### src/rtl/mult_div_inverse_pkg.sv
// Shared types and helpers for the iterative restoring divider.
// Latency: n/a (types and pure functions only).
// Backpressure: n/a.
package mult_div_inverse_pkg;

    // Widest divisor the shared step function handles; narrower dividers zero-extend into it.
    localparam int DIV_MAX_B   = 64;
    localparam int DEF_A_WIDTH = 64;
    localparam int CNT_W       = $clog2(DEF_A_WIDTH + 1);

    typedef enum logic [1:0] {
        IDLE = 2'd0,
        RUN  = 2'd1,
        DONE = 2'd2
    } state_t;

    typedef struct packed {
        logic [DIV_MAX_B-1:0] rem;
        logic                 qbit;
    } div_step_t;

    // Iteration counter width for a given quotient width.
    function automatic int cnt_width(input int a);
        return $clog2(a + 1);
    endfunction

    // One restoring step: shift the next dividend bit into the partial remainder
    // and subtract the divisor when it fits. The compare is one bit wider than the
    // divisor; the difference fits back in divisor width because rem < d on entry.
    function automatic div_step_t div_step(input logic [DIV_MAX_B-1:0] rem,
                                           input logic                 nbit,
                                           input logic [DIV_MAX_B-1:0] d);
        logic [DIV_MAX_B:0] t;
        div_step_t          res;
        t = {rem, nbit};
        if (t >= {1'b0, d}) begin
            res.rem  = t[DIV_MAX_B-1:0] - d;
            res.qbit = 1'b1;
        end else begin
            res.rem  = t[DIV_MAX_B-1:0];
            res.qbit = 1'b0;
        end
        return res;
    endfunction

endpackage

### src/rtl/mult_div_inverse_if.sv
// Request/response bundle for the divider: dividend/divisor in, quotient/remainder/flags out.
// Latency: n/a (wires only).
// Backpressure: valid/ready on both the request and the response side.
interface mult_div_inverse_if #(
    parameter int inst_a_width = 64,
    parameter int inst_b_width = 64
);
    logic                                 in_valid;
    logic                                 in_ready;
    logic [inst_a_width+inst_b_width-1:0] c;
    logic [inst_b_width-1:0]              b;
    logic                                 out_valid;
    logic                                 out_ready;
    logic [inst_a_width-1:0]              q;
    logic [inst_b_width-1:0]              r;
    logic                                 div_zero;
    logic                                 ovf;

    modport master (
        output in_valid, c, b, out_ready,
        input  in_ready, out_valid, q, r, div_zero, ovf
    );

    modport slave (
        input  in_valid, c, b, out_ready,
        output in_ready, out_valid, q, r, div_zero, ovf
    );
endinterface

### src/rtl/mult_div_inverse.sv
// Radix-2 restoring unsigned divider: (A+B)-bit dividend / B-bit divisor -> A-bit quotient, B-bit remainder.
// Latency: A+1 cycles accept-to-out_valid for a normal divide, 1 cycle for divide-by-zero or overflow.
// Backpressure: in_ready only while idle (no overlap); result held in DONE until out_ready.
module mult_div_inverse
    import mult_div_inverse_pkg::*;
#(
    parameter int inst_a_width = 64,   // quotient width, >= 2
    parameter int inst_b_width = 64    // divisor/remainder width, <= DIV_MAX_B
) (
    input  logic                  clk,
    input  logic                  rst,
    mult_div_inverse_if.slave     bus
);

    localparam int CW = cnt_width(inst_a_width);
    localparam logic [CW-1:0] LAST_ITER = CW'(inst_a_width - 1);

    state_t                  state;
    logic [CW-1:0]           cnt;
    // Partial remainder is kept at divisor width: it is always below the divisor,
    // so the extra bit of the B+1-bit subtractor only exists inside the step compare.
    logic [inst_b_width-1:0] rem;
    logic [inst_a_width-1:0] shreg;
    logic [inst_b_width-1:0] dvsr;
    div_step_t               step;

    // Single subtractor: next partial remainder and quotient bit from the current state.
    always_comb begin
        step = div_step(DIV_MAX_B'(rem), shreg[inst_a_width-1], DIV_MAX_B'(dvsr));
    end

    // Control FSM plus datapath registers; all outputs come straight from flops.
    always_ff @(posedge clk or negedge rst) begin
        if (!rst) begin
            state         <= IDLE;
            cnt           <= '0;
            rem           <= '0;
            shreg         <= '0;
            dvsr          <= '0;
            bus.in_ready  <= 1'b1;
            bus.out_valid <= 1'b0;
            bus.q         <= '0;
            bus.r         <= '0;
            bus.div_zero  <= 1'b0;
            bus.ovf       <= 1'b0;
        end else begin
            case (state)
                IDLE: begin
                    if (bus.in_valid && bus.in_ready) begin
                        dvsr         <= bus.b;
                        cnt          <= '0;
                        bus.in_ready <= 1'b0;
                        if (bus.b == '0) begin
                            // Divide by zero: report low dividend half as remainder.
                            state         <= DONE;
                            bus.out_valid <= 1'b1;
                            bus.q         <= '1;
                            bus.r         <= bus.c[inst_b_width-1:0];
                            bus.div_zero  <= 1'b1;
                            bus.ovf       <= 1'b0;
                        end else if (bus.c[inst_a_width+inst_b_width-1:inst_a_width] >= bus.b) begin
                            // Quotient would need more than A bits: saturate and flag.
                            state         <= DONE;
                            bus.out_valid <= 1'b1;
                            bus.q         <= '1;
                            bus.r         <= '0;
                            bus.div_zero  <= 1'b0;
                            bus.ovf       <= 1'b1;
                        end else begin
                            state <= RUN;
                            rem   <= bus.c[inst_a_width+inst_b_width-1:inst_a_width];
                            shreg <= bus.c[inst_a_width-1:0];
                        end
                    end
                end
                RUN: begin
                    // Dividend bits leave the top of shreg while quotient bits enter at the bottom.
                    rem   <= step.rem[inst_b_width-1:0];
                    shreg <= {shreg[inst_a_width-2:0], step.qbit};
                    cnt   <= cnt + 1'b1;
                    if (cnt == LAST_ITER) begin
                        // Final iteration publishes its result directly, saving a cycle.
                        state         <= DONE;
                        bus.out_valid <= 1'b1;
                        bus.q         <= {shreg[inst_a_width-2:0], step.qbit};
                        bus.r         <= step.rem[inst_b_width-1:0];
                        bus.div_zero  <= 1'b0;
                        bus.ovf       <= 1'b0;
                    end
                end
                DONE: begin
                    if (bus.out_ready) begin
                        state         <= IDLE;
                        bus.out_valid <= 1'b0;
                        bus.in_ready  <= 1'b1;
                    end
                end
                default: begin
                    state <= IDLE;
                end
            endcase
        end
    end

endmodule

### src/flat_wrapper.sv
// flat-port wrapper written by rule: the top's interface ports become plain ports
module mult_div_inverse_flat import mult_div_inverse_pkg::*;
#(
    parameter int inst_a_width = 64,                          
    parameter int inst_b_width = 64                                            
)
  (clk, rst, bus_in_valid, bus_c, bus_b, bus_out_ready, bus_in_ready, bus_out_valid, bus_q, bus_r, bus_div_zero, bus_ovf);
  mult_div_inverse_if #(.inst_a_width(inst_a_width), .inst_b_width(inst_b_width)) bus_i ();
  input  logic clk;
  input  logic rst;
  input wire logic [$bits(bus_i.in_valid)-1:0] bus_in_valid;
  input wire logic [$bits(bus_i.c)-1:0] bus_c;
  input wire logic [$bits(bus_i.b)-1:0] bus_b;
  input wire logic [$bits(bus_i.out_ready)-1:0] bus_out_ready;
  output wire logic [$bits(bus_i.in_ready)-1:0] bus_in_ready;
  output wire logic [$bits(bus_i.out_valid)-1:0] bus_out_valid;
  output wire logic [$bits(bus_i.q)-1:0] bus_q;
  output wire logic [$bits(bus_i.r)-1:0] bus_r;
  output wire logic [$bits(bus_i.div_zero)-1:0] bus_div_zero;
  output wire logic [$bits(bus_i.ovf)-1:0] bus_ovf;
  assign bus_i.in_valid = bus_in_valid;
  assign bus_i.c = bus_c;
  assign bus_i.b = bus_b;
  assign bus_i.out_ready = bus_out_ready;
  assign bus_in_ready = bus_i.in_ready;
  assign bus_out_valid = bus_i.out_valid;
  assign bus_q = bus_i.q;
  assign bus_r = bus_i.r;
  assign bus_div_zero = bus_i.div_zero;
  assign bus_ovf = bus_i.ovf;
  mult_div_inverse #(.inst_a_width(inst_a_width), .inst_b_width(inst_b_width)) u_core (.clk(clk), .rst(rst), .bus(bus_i));
endmodule
### config.mk
export PLATFORM = ihp-sg13g2
export DESIGN_NAME = mult_div_inverse_flat
export DESIGN_NICKNAME = d
export VERILOG_FILES = /design/src/rtl/mult_div_inverse_pkg.sv /design/src/rtl/mult_div_inverse_if.sv /design/src/rtl/mult_div_inverse.sv /design/src/flat_wrapper.sv
export SDC_FILE = /design/constraint.sdc
export NUM_CORES = 1
export LEC_CHECK = 0
export BUFFER_PORTS_ARGS = -buffer_cell sg13g2_buf_4
export CORE_ASPECT_RATIO = 1.2
export CORE_UTILIZATION = 30
export DETAILED_ROUTE_END_ITERATION = 10
export PLACE_DENSITY = 0.47
export SETUP_SLACK_MARGIN = 0.1
export SLEW_MARGIN = 20
export SYNTH_ARGS = -nofsm -noshare
export SYNTH_HDL_FRONTEND = slang
export SYNTH_SLANG_ARGS = --single-unit
### constraint.sdc
create_clock -name clk -period 4.6 [get_ports clk]
set_input_delay 1.15 -clock clk [delete_from_list [all_inputs] [get_ports clk]]
set_output_delay 1.15 -clock clk [all_outputs]
set_load 0.05 [all_outputs]
# After elaboration in Yosys (flattened, before gate mapping)
# Index checks and enable logic that the tools add are counted.
[op_classes]
n_mux = 44
n_lt_le_gt_ge = 2
addsub = 2
reduce_logical = 13
n_eq_ne = 9
[ops]
columns = ["cell", "n"]
rows = [
  ["two-way mux 64 bit", 14],
  ["one-hot mux 64 bit (2 select lines)", 4],
  ["greater-or-equal comparator 65 x 64 -> 1 bit", 1],
  ["two-way mux 65 bit", 1],
  ["greater-or-equal comparator 64 bit", 1],
  ["zero test 64 bit", 1],
  ["subtractor 64 bit", 1],
  ["one-hot mux 7 bit (2 select lines)", 1],
  ["two-way mux 1 bit", 13],
  ["two-way mux 2 bit", 5],
  ["AND reduction 4 bit", 2],
  ["adder 7 x 1 -> 7 bit (second input constant)", 1],
  ["equality test 7 x 6 -> 1 bit (second input constant)", 1],
  ["two-way mux 7 bit", 1],
  ["!= test 2 bit (second input constant)", 3],
  ["one-hot mux 1 bit (2 select lines)", 3],
  ["one-hot mux 2 bit (3 select lines)", 1],
  ["AND reduction 3 bit", 2],
  ["AND reduction 5 bit", 1],
  ["!= test 2 x 1 -> 1 bit (second input constant)", 2],
  ["AND reduction 2 bit", 2],
  ["nonzero test 2 bit", 2],
  ["!= test 3 x 1 -> 1 bit (second input constant)", 1],
  ["one-hot mux 1 bit (3 select lines)", 1],
  ["5 further kinds", 5],
]
[totals]
register_bits = 333
inputBits = 196

# Longest topological paths before layout
# Gate-level depths: netlist (run 1).
[logic_depth]
depth_word = 5
depth_mapped = 21
ltp_nobuf = 15

# Worst setup path before layout (run 1)
# OpenSTA, ideal clock, no wires.
[synth_timing]
kind = "input to register"
startpoint = "input bus_c[114]"
endpoint = "register u_core.bus.r[1] (netlist name)"
cell_stages = 15
arrival_ns = 2.948
n_path_buf = 4
setup_ns = 0.119
path_slack_ns = 1.533
cell_sequence = "buf_2 -> or2_1 -> a221oi_1 -> and4_1 -> nand4_1 -> nor4_1 -> a21oi_1 -> o21ai_1 -> buf_2 -> a21oi_1 -> or3_1 -> buf_4 -> buf_1 -> mux2_1 -> a21o_1"
[synth_via]
elab_chain_cells = 3
[synth_rtl]
columns = ["item", "line_no", "rtl"]
rows = [
  ["start: declaration", "flat_wrapper.sv:12", "input wire logic [$bits(bus_i.c)-1:0] bus_c;"],
  ["greater-or-equal comparator 64 bit", "mult_div_inverse.sv:61", "end else if (bus.c[inst_a_width+inst_b_width-1:inst_a_width] >= bus.b) begin"],
  ["!= test 3 x 1 -> 1 bit (no line)", "n/a", ""],
  ["AND reduction 4 bit (no line)", "n/a", ""],
]
# No other way between the ends.
# A chain may end at the register's enable or synchronous reset.

# Final worst setup path (run 1)
[layout_timing]
startpoint = "input bus_b[0]"
endpoint = "register u_core.shreg[52]"
[layout_via]
elab_chain_cells = 3
[layout_rtl]
columns = ["item", "line_no", "rtl"]
rows = [
  ["start: declaration", "flat_wrapper.sv:13", "input wire logic [$bits(bus_i.b)-1:0] bus_b;"],
  ["greater-or-equal comparator 64 bit or zero test 64 bit (tied branches)", "mult_div_inverse.sv:61, mult_div_inverse.sv:53", ""],
  ["!= test 2 bit (no line)", "n/a", ""],
  ["AND reduction 4 bit (no line) *", "n/a", ""],
  ["end signal: assignment", "mult_div_inverse.sv:72", "shreg <= bus.c[inst_a_width-1:0];"],
  ["end signal: assignment", "mult_div_inverse.sv:79", "shreg <= {shreg[inst_a_width-2:0], step.qbit};"],
  ["end: declaration", "mult_div_inverse.sv:23", "logic [inst_a_width-1:0] shreg;"],
]
# Mark *: on every way between the ends. The rest lies on a longest branch, timed or not.

==> results of run 1 <==
[final timing paths]
check,from,endpoint,cells past startpoint
worst max-delay path,bus_b[0],u_core.shreg[52],18
worst min-delay path,u_core.bus.q[57],u_core.bus.q[57],2
worst max register to register,u_core.dvsr[0],u_core.bus.r[20],18
worst min register to register,u_core.bus.q[57],u_core.bus.q[57],2
max in group asynchronous,rst,u_core.dvsr[47],5
min in group asynchronous,rst,u_core.bus.q[10],2
[flip-flops by register name, summed over array words and instances, names as in the netlist, 2 cells and up]
register	cells
u_core.rem	64
u_core.state	2
u_core.shreg	64
u_core.bus.q	64
u_core.bus.r	64
u_core.cnt	7
u_core.dvsr	64
[logic make-up (layout without fill, tap and decap cells)]
logic type / after synthesis / count (layout) / synth area share
xor gates and xnor gates: 164 / 164 / 0.0603
DFF: 333 / 333 / 0.413
muxes: 75 / 75 / 0.0345
buffers and inverters: 458 / 800 / 0.101
AOI/OAI and AO/OA: 710 / 710 / 0.176
and+or+nand+nor: 975 / 975 / 0.216
[power groups by stage]
| stage | sequential, uW | combinational [uW] | clock [uW] |
|---|---|---|---|
| global placement | 6530 | 7490 | 0 |
| finish | 6510 | 7530 | 2790 |
| global route | 6650 | 8290 | 2930 |
| floorplan | 6660 | 5380 | 0 |
| detailed placement | 6540 | 7550 | 0 |
| CTS | 6520 | 7580 | 2810 |
[cell usage after synthesis (all sizes together)]
cell type    n
dfrbpq     333
a21oi      325
buf        290
o21ai      248
nor2       244
inv        168
nand2      163
xnor2      122
nand2b     110
nor3       106
nor2b       99
and2        93
mux2        75
a21o        57
a22oi       48
nand3       46
xor2        42
nor4        35
a221oi      32
nand4       24
or3         15
and3        13
or2         11
nand3b      10
and4         3
or4          3
[metal layers]
metal	wire length (microns)	vias to the layer above	track usage	share of wire
Metal3	48700	377	0.141	0.42
Metal4	2760	4	0.000963	0.024
Metal1	-	10000	-	-
Metal5	72	-	0	0.00062
Metal2	64200	9169	0.237	0.55
[worst min-delay path, delay by kind of cell, from the launching register on]
kind | cells | cell delay [ps]
buf+inv | 1 | 30
compound gates | 1 | 50
flops | 1 | 170
[final cells by class]
class / instances / area, sq um
clock buffer: 58 / 2610
fill: 8497 / 84300
inverter: 168 / 933
multi-input combinational: 1924 / 19200
sequential: 333 / 16300
timing repair buffer: 574 / 6630
[per-stage QoR]
stage          worst slack [ps]  hold slack (ps)
6_report                    845              289
5_1_grt                     592              303
4_1_cts                     858              289
3_5_place_dp                503              281
3_3_place_gp                632              280
2_1_floorplan              1530              270
==> qor_table.md, run 1 <==
| Result | This run | Unit |
| --- | --- | --- |
| Run status | completed | - |
| Total wirelength of the detailed-routed design | 116000 | microns |
| Pin count of the biggest net entering global routing | 9 | - |
| Detailed Route Iter0 Violations | 1201 | - |
| Total number of placement rows | 104 | - |
| Cell leakage power | 5.53 | uW |
| Die width | 366 | microns |
| Max-capacitance violation count | 0 | - |
| Clock Skew | 8.98 | ps |
| Number of tapcells | 0 | - |
| Power per standard cell area | 369 | nW/um^2 |
| Internal power | 10400 | uW |
| Final cell count without fillers | 3057 | - |
| Slack of the worst reg-to-reg path | 940 | ps |
| Final count of pins violating max slew | 0 | - |
| Residual DRC | 0 | - |
| Hold Vio Cnt, Final | 0 | - |
| Kind of cell with the highest combined delay on the critical path | compound AO/OA/AOI/OAI gates | - |
| Crit path buf inv count | 4 | - |
| Die Y-Extent | 432 | microns |
| Syn_nets | 2911 | - |
| Grt ovf | 0 | - |
| Average detailed-routed wire length per instance | 37.8 | microns |
| Total power of the final layout | 16800 | uW |
| Remaining max-slew budget at the tightest pin | 0.762 | - |
| Clock buffer count from CTS | 51 | - |
| Number of ports placed on the die boundary | 328 | - |
| Clock tree root driver cell | buf_16 | - |
| Area of the core | 130000 | sq um |
| Utilization after layout | 0.351 | - |
| Number of global-route vias before repair | 20000 | - |
| Commonest cells after routing, fill and taps aside | dfrbpq_1, buf_4, a21oi_1 | - |
| Largest fanout of any net on the critical path | 8 | - |
| Length of the first detailed-routing pass in iterations | 5 | - |
| H-tree levels | 3 | - |
| Fraction of power consumed by sequential logic | 0.387 | - |
| Max-fanout violation count | 0 | - |
| Number of antenna repair diodes | 0 | - |
| Share of cells above drive strength 1 | 0.143 | - |
| Maximum buffer depth of the clock tree | 3 | - |
| Number of routed nets with antenna violations | 0 | - |
| Data required time of the worst path | 4760 | ps |
| Leading cell type in the layout, fill and taps excluded | dfrbpq_1 | - |
| Average cell area after synthesis | 14.5 | sq um |
| Setup repair after global routing missed its margin | no | - |
| Count of cells resized by post-cts repair | 0 | - |
| Final critical-path required period | 3750 | ps |
| Clock latency at the later pin of the worst-skew pair | 290 | ps |
| Number of clock sinks seen by CTS | 333 | - |
| Placement-stage cell area | 43100 | sq um |
| Max stage delay cell, worst path | buf_1 | - |
| Hold-fix buffers at CTS | 0 | - |
| Placed cell count | 2999 | - |
| Post-DP HPWL | 97100 | microns |
| Nature of the critical path endpoint | flop | - |
| Clock tree from TritonCTS | done | - |
| Number of endpoints failing setup at the final stage | 0 | - |
| CP cell instances | buf_4 > nor2b_1 > nor2_1 > o21ai_1 > a221oi_1 > nor4_1 > o21ai_1 > a221oi_1 > o21ai_1 > a21oi_1 > o21ai_1 > nand2b_1 > a21oi_1 > buf_1 > buf_1 > buf_1 > nor2_1 > a21oi_1 | - |
| Type of the tightest min-delay check | flop to flop | - |
| Synthesis-to-finish area growth | 15.7 | % |
| Wire length of the first global-routing pass | 165000 | microns |
| Final TNS setup | 0 | ps |
| Via/cell ratio | 6.40 | - |
| Tightest Pin Transition | 597 | ps |
| Number of standard cells after synthesis | 2715 | - |
| Setup Fix Bufs, Post-CTS | 0 | - |
| Post-route cell area | 45700 | sq um |
| Fraction of post-synthesis cell area in the top cell type by area | 0.413 | - |
| Data arrival time at the worst-slack endpoint | 3920 | ps |
| Post-synth design cell area | 39500 | sq um |
| CTS clk-pin slew, worst paths | 30 | ps |
| Post-synthesis sequential area ratio | 0.413 | - |
| Startpoint kind of the worst setup timing path | primary input | - |
| Sw Pwr | 6380 | uW |
| Distinct cells, synth | 43 | - |
| Initial core utilization | 0.304 | - |
| #FFs+latches synth | 333 | - |
| Leading post-synthesis cells by cell area | dfrbpq_1, a21oi_1, o21ai_1 | - |
| Share of power burned in the clock network | 0.166 | - |
| Switching share of power | 0.379 | - |
| Cell repeated most along the worst path | o21ai_1 | - |
| Largest stage delay, worst path | 320 | ps |
| Area of the die | 158000 | sq um |
| Input/output buffers | 327 | - |
| Max Freq | 0.266 | GHz |
| Fraction of the cycle the final worst path needs | 0.816 | - |
| Antenna violations before repair | 3 | - |
| Cell taking the most area after synthesis | dfrbpq_1 | - |
| Part of the power in combinational logic | 0.447 | - |
| Peak ir drop on the vdd network | 5.89 | mV |
| Path type of the worst setup path | primary input to flop | - |
| Net count of the finished layout | 3248 | - |
| Overall track demand over capacity in global routing | 0.0928 | - |
| Yosys warning count | 1 | - |
| Via Count | 19600 | - |
| Routability Congestion | 0.538 | - |
Note: power is estimated with default switching activity, not from simulation.
==> inputs of run 2 (changes only) <==
==> constraint.sdc (replaced) <==
create_clock -name clk -period 3.85 [get_ports clk]
set_input_delay 0.9625 -clock clk [delete_from_list [all_inputs] [get_ports clk]]
set_output_delay 0.9625 -clock clk [all_outputs]
set_load 0.05 [all_outputs]
==> run 2 against run 1 <==
  * Hold slack got worse by 0.89 ps
  * Cell area grew 0.69%
  * Sequential share of layout area decreased by 0.24 points
  * Register-to-register slack got worse by 400 ps
  * Clock skew grew 3.0 ps
  * Final cell count increased by 0.59%
  * Critical path type unchanged
  * Highest routed layer unchanged
==> qor_table.md, run 2 (synthesis results as in run 1) <==
| Result | This run | Unit |
| --- | --- | --- |
| Run status | completed | - |
| Commonest cells after routing, fill and taps aside | buf_4, dfrbpq_1, a21oi_1 | - |
| Setup repair after global routing missed its margin | no | - |
| Die width | 366 | microns |
| Clock tree from TritonCTS | done | - |
| Sw Pwr | 7640 | uW |
| Post-DP HPWL | 98500 | microns |
| Nature of the critical path endpoint | flop | - |
| Number of tapcells | 0 | - |
| Fraction of the cycle the final worst path needs | 0.874 | - |
| Metal2 Routed Length | 64400 | microns |
| Grt ovf | 0 | - |
| Die Y-Extent | 432 | microns |
| Data required time of the worst path | 4010 | ps |
| Wire length of the first global-routing pass | 165000 | microns |
| CTS clk-pin slew, worst paths | 30 | ps |
| Peak ir drop on the vdd network | 8.90 | mV |
| Final critical-path required period | 3370 | ps |
| Number of global-route vias before repair | 19900 | - |
| Remaining max-slew budget at the tightest pin | 0.790 | - |
| Final-layout worst hold slack | 289 | ps |
| Hold-fix buffers at CTS | 0 | - |
| Leading cell type in the layout, fill and taps excluded | buf_4 | - |
| Final count of pins violating max slew | 0 | - |
| Part of the power in combinational logic | 0.450 | - |
| H-tree levels | 3 | - |
| CP cell instances | buf_4 > nor2b_1 > nor2_1 > o21ai_1 > a221oi_1 > nor4_1 > o21ai_1 > a221oi_1 > o21ai_1 > a21oi_1 > o21ai_1 > nand2b_1 > a21oi_1 > buf_4 > buf_8 > buf_1 > buf_1 > nor2_1 > a21oi_1 | - |
| Routability Congestion | 0.541 | - |
| Post-route setup slack | 485 | ps |
| Count of cells resized by post-cts repair | 0 | - |
| Overall track demand over capacity in global routing | 0.0933 | - |
| Number of antenna repair diodes | 0 | - |
| Utilization after layout | 0.354 | - |
| Number of clock sinks seen by CTS | 333 | - |
| Cell leakage power | 5.51 | uW |
| Final TNS setup | 0 | ps |
| Via/cell ratio | 6.43 | - |
| Area of the core | 130000 | sq um |
| Pin count of the biggest net entering global routing | 9 | - |
| Setup slack after placement | 171 | ps |
| Metal4 Routed Length | 3140 | microns |
| Share of cells above drive strength 1 | 0.152 | - |
| Tightest Pin Transition | 528 | ps |
| Routed length on Metal3 | 48800 | microns |
| Switching share of power | 0.378 | - |
| Clock tree root driver cell | buf_16 | - |
| Via Count | 19800 | - |
| Net count of the finished layout | 3266 | - |
| Cell repeated most along the worst path | o21ai_1 | - |
| Number of ports placed on the die boundary | 328 | - |
| Crit path buf inv count | 5 | - |
| Data arrival time at the worst-slack endpoint | 3520 | ps |
| Detailed Route Iter0 Violations | 1260 | - |
| Placement-stage cell area | 43400 | sq um |
| Clock Skew | 12.0 | ps |
| Residual DRC | 0 | - |
| Share of power burned in the clock network | 0.164 | - |
| Average detailed-routed wire length per instance | 37.8 | microns |
| Power per standard cell area | 439 | nW/um^2 |
| Max Freq | 0.297 | GHz |
| Max-capacitance violation count | 0 | - |
| Startpoint kind of the worst setup timing path | primary input | - |
| Synthesis-to-finish area growth | 16.5 | % |
| Clock buffer count from CTS | 51 | - |
| Slack of the worst reg-to-reg path | 540 | ps |
| Clock latency at the later pin of the worst-skew pair | 290 | ps |
| Type of the tightest min-delay check | flop to flop | - |
| Length of the first detailed-routing pass in iterations | 5 | - |
| Max stage delay cell, worst path | nor4_1 | - |
| Post-route cell area | 46000 | sq um |
| Largest fanout of any net on the critical path | 8 | - |
| Antenna violations before repair | 1 | - |
| Setup Fix Bufs, Post-CTS | 0 | - |
| Hold Vio Cnt, Final | 0 | - |
| Area of the die | 158000 | sq um |
| Fraction of power consumed by sequential logic | 0.386 | - |
| Input/output buffers | 327 | - |
| Total number of placement rows | 104 | - |
| Path type of the worst setup path | primary input to flop | - |
| Number of endpoints failing setup at the final stage | 0 | - |
| Maximum buffer depth of the clock tree | 3 | - |
| Largest stage delay, worst path | 240 | ps |
| Max-fanout violation count | 0 | - |
| Number of routed nets with antenna violations | 0 | - |
| Initial core utilization | 0.304 | - |
| Total wirelength of the detailed-routed design | 116000 | microns |
| Internal power | 12600 | uW |
| Kind of cell with the highest combined delay on the critical path | compound AO/OA/AOI/OAI gates | - |
-- run 2: final timing paths --
kind,from,end,depth (start not counted)
worst max-delay path,bus_b[0],u_core.shreg[19],19
worst min-delay path,u_core.bus.q[59],u_core.bus.q[59],2
worst max register to register,u_core.dvsr[0],u_core.bus.r[14],17
worst min register to register,u_core.bus.q[59],u_core.bus.q[59],2
max in group asynchronous,rst,u_core.rem[50],5
min in group asynchronous,rst,u_core.bus.q[5],2
-- run 2: metrics by stage --
stage / instances / total power (uW)
4_1_cts: 3075 / 20300
5_1_grt: 3075 / 21500
2_1_floorplan: 2715 / 14400
6_report: 3075 / 20200
3_3_place_gp: 3017 / 16800
3_5_place_dp: 3017 / 16900
-- run 2: area by class of cell --
cell class	instances	area [sq um]
timing repair buffer	592	6940
clock buffer	58	2610
multi-input combinational	1924	19200
sequential	333	16300
fill	8522	84000
inverter	168	933
-- run 2: per-layer routing --
layer,track usage,vias up,part of all wire
Metal1,-,10100,-
Metal2,0.238,9277,0.55
Metal3,0.141,426,0.42
Metal4,0.00250,4,0.027
Metal5,0,-,0.00011
-- run 2: worst min-delay path, stage by stage, from the launching register on --
cell,delay [ps]
dfrbpq_1,170
inv_1,30
a21oi_1,50
-- run 2: power groups by stage --
stage | Combinational [uW] | Sequential (uW) | Clock (uW)
3_3_place_gp | 9040 | 7810 | 0
6_report | 9090 | 7790 | 3320
5_1_grt | 10000 | 7960 | 3490
3_5_place_dp | 9110 | 7830 | 0
4_1_cts | 9150 | 7800 | 3350
2_1_floorplan | 6430 | 7950 | 0
==> inputs of run 3 (changes only) <==
--- a/config.mk
+++ b/config.mk
@@ -10,6 +10,7 @@
 export CORE_UTILIZATION = 30
 export DETAILED_ROUTE_END_ITERATION = 10
 export PLACE_DENSITY = 0.47
+export REMOVE_ABC_BUFFERS = 1
 export SETUP_SLACK_MARGIN = 0.1
 export SLEW_MARGIN = 20
 export SYNTH_ARGS = -nofsm -noshare
==> run 3 against run 2 <==
  * Combinational power shrank 0.6%
  * Cell area rose by 1.0%
  * Clock skew fell by 2.2 ps
  * Utilization increased by 0.36 points
  * Non-clock buffer count is 9 higher
  * Routed wire length decreased by 4.9%
  * Worst setup slack worse by 50 ps
==> qor_table.md, run 3 (synthesis results as in run 1) <==
| Result | This run | Unit |
| --- | --- | --- |
| Commonest cells after routing, fill and taps aside | buf_4, dfrbpq_1, a21oi_1 | - |
| Kind of cell with the highest combined delay on the critical path | compound AO/OA/AOI/OAI gates | - |
| Largest fanout of any net on the critical path | 6 | - |
| Fraction of the cycle the final worst path needs | 0.887 | - |
| Post-route setup slack | 435 | ps |
| Data required time of the worst path | 4020 | ps |
| Max-fanout violation count | 0 | - |
| Max Freq | 0.293 | GHz |
| Leading cell type in the layout, fill and taps excluded | buf_4 | - |
| Via Count | 19400 | - |
| Wire length of the first global-routing pass | 160000 | microns |
| CP cell instances | buf_4 > nand2b_1 > nand2_1 > a22oi_1 > o21ai_1 > nor4_1 > o21ai_1 > a221oi_1 > o21ai_1 > a21oi_1 > o21ai_1 > buf_2 > nand2b_1 > a21oi_1 > buf_4 > buf_1 > buf_1 > mux2_1 | - |
| Residual DRC | 0 | - |
| Max stage delay cell, worst path | a221oi_1 | - |
| Clock buffer count from CTS | 51 | - |
| Largest stage delay, worst path | 360 | ps |
| Max-capacitance violation count | 0 | - |
| Net count of the finished layout | 3275 | - |
| Final count of pins violating max slew | 0 | - |
| Number of filler instances in the final layout | 8503 | - |
| H-tree levels | 3 | - |
| Total wirelength of the detailed-routed design | 111000 | microns |
| Cell repeated most along the worst path | o21ai_1 | - |
| Type of the tightest min-delay check | flop to flop | - |
| Nature of the critical path endpoint | flop | - |
| Clock tree root driver cell | buf_16 | - |
| Detailed Route Iter0 Violations | 938 | - |
| Utilization after layout | 0.357 | - |
| Number of antenna repair diodes | 0 | - |
| CTS clk-pin slew, worst paths | 30 | ps |
| Routability Congestion | 0.544 | - |
| Number of clock sinks seen by CTS | 333 | - |
| Number of routed nets with antenna violations | 0 | - |
| Crit path buf inv count | 5 | - |
| Total number of placement rows | 104 | - |
| Clock latency at the later pin of the worst-skew pair | 290 | ps |
| Overall track demand over capacity in global routing | 0.0885 | - |
| Placement-stage cell area | 43800 | sq um |
| Area of the die | 158000 | sq um |
| Average detailed-routed wire length per instance | 35.9 | microns |
| Grt ovf | 0 | - |
| Metal2 Routed Length | 57100 | microns |
| Path type of the worst setup path | primary input to flop | - |
| Final critical-path required period | 3420 | ps |
| Length of the first detailed-routing pass in iterations | 5 | - |
| Slack of the worst reg-to-reg path | 520 | ps |
| Die Y-Extent | 432 | microns |
| Data arrival time at the worst-slack endpoint | 3580 | ps |
| Via/cell ratio | 6.28 | - |
| Maximum buffer depth of the clock tree | 3 | - |
| Hold Vio Cnt, Final | 0 | - |
| Number of ports placed on the die boundary | 328 | - |
| Power per standard cell area | 432 | nW/um^2 |
| Die width | 366 | microns |
| Cell leakage power | 5.49 | uW |
| Remaining max-slew budget at the tightest pin | 0.728 | - |
| Clock tree from TritonCTS | done | - |
| Routed length on Metal3 | 50800 | microns |
| Peak ir drop on the vdd network | 11.7 | mV |
| Metal4 Routed Length | 2610 | microns |
| Number of global-route vias before repair | 20200 | - |
| Startpoint kind of the worst setup timing path | primary input | - |
| Share of cells above drive strength 1 | 0.162 | - |
| Post-route cell area | 46500 | sq um |
| Setup slack after placement | 119 | ps |
| Post-DP HPWL | 91400 | microns |
| Setup repair after global routing missed its margin | no | - |
| Area of the core | 130000 | sq um |
| Count of cells resized by post-cts repair | 0 | - |
| Initial core utilization | 0.304 | - |
| Hold-fix buffers at CTS | 0 | - |
| Run status | completed | - |
| Clock Skew | 9.81 | ps |
| Synthesis-to-finish area growth | 17.7 | % |
| Pin count of the biggest net entering global routing | 9 | - |
| Number of endpoints failing setup at the final stage | 0 | - |
| Total power of the final layout | 20100 | uW |
| Setup Fix Bufs, Post-CTS | 0 | - |
| Input/output buffers | 327 | - |
| Antenna violations before repair | 0 | - |
| Tightest Pin Transition | 682 | ps |
| Number of tapcells | 0 | - |
run 3: cell types whose count changed in the layout (fill, tap and decap cells not counted):
| cell | change |
|---|---|
| buf_4 | +17 |
| buf_16 | +3 |
| buf_2 | +4 |
| buf_8 | +10 |
| buf_1 | -25 |
run 3: cell type report:
type / instances / area [sq um] / share of cell area
inverter: 168 / 933 / 0.0201
multi-input combinational: 1924 / 19200 / 0.413
sequential: 333 / 16300 / 0.351
clock buffer: 58 / 2610 / 0.0562
timing repair buffer: 601 / 7410 / 0.160
run 3: worst paths after layout:
kind,cells after the start,end,from
worst max register to register,17,u_core.bus.r[18],u_core.dvsr[0]
worst min-delay path,2,u_core.bus.ovf,u_core.bus.ovf
worst min register to register,2,u_core.bus.ovf,u_core.bus.ovf
min in group asynchronous,1,u_core.bus.q[17],rst
worst max-delay path,18,u_core.shreg[0],bus_b[14]
max in group asynchronous,5,u_core.shreg[53],rst
run 3: routing by layer:
metal / vias to the layer above / global-route usage / part of all wire
Metal5: - / 0 / 0.00013
Metal4: 4 / 0.00159 / 0.024
Metal1: 10100 / - / -
Metal2: 8978 / 0.209 / 0.52
Metal3: 330 / 0.148 / 0.46
run 3: metrics by stage:
| step | TNS (ps) | std cells | hold WS (ps) |
|---|---|---|---|
| after detailed placement | 0 | 3026 | 284 |
| after floorplan | -716420 | 2425 | 270 |
| after CTS | 0 | 3084 | 291 |
| final | 0 | 3084 | 286 |
| after global routing | 0 | 3084 | 304 |
| after global placement | 0 | 3026 | 280 |
run 3: where the power goes:
group / internal, uW / switching (uW)
sequential: 6740 / 988
combinational: 3850 / 5190
clock: 2170 / 1160
total: 12800 / 7330
run 3: worst min-delay path, cell delays in order (launching register included):
cell and delay (ps):
dfrbpq_1 180, nand2_1 40, o21ai_1 40
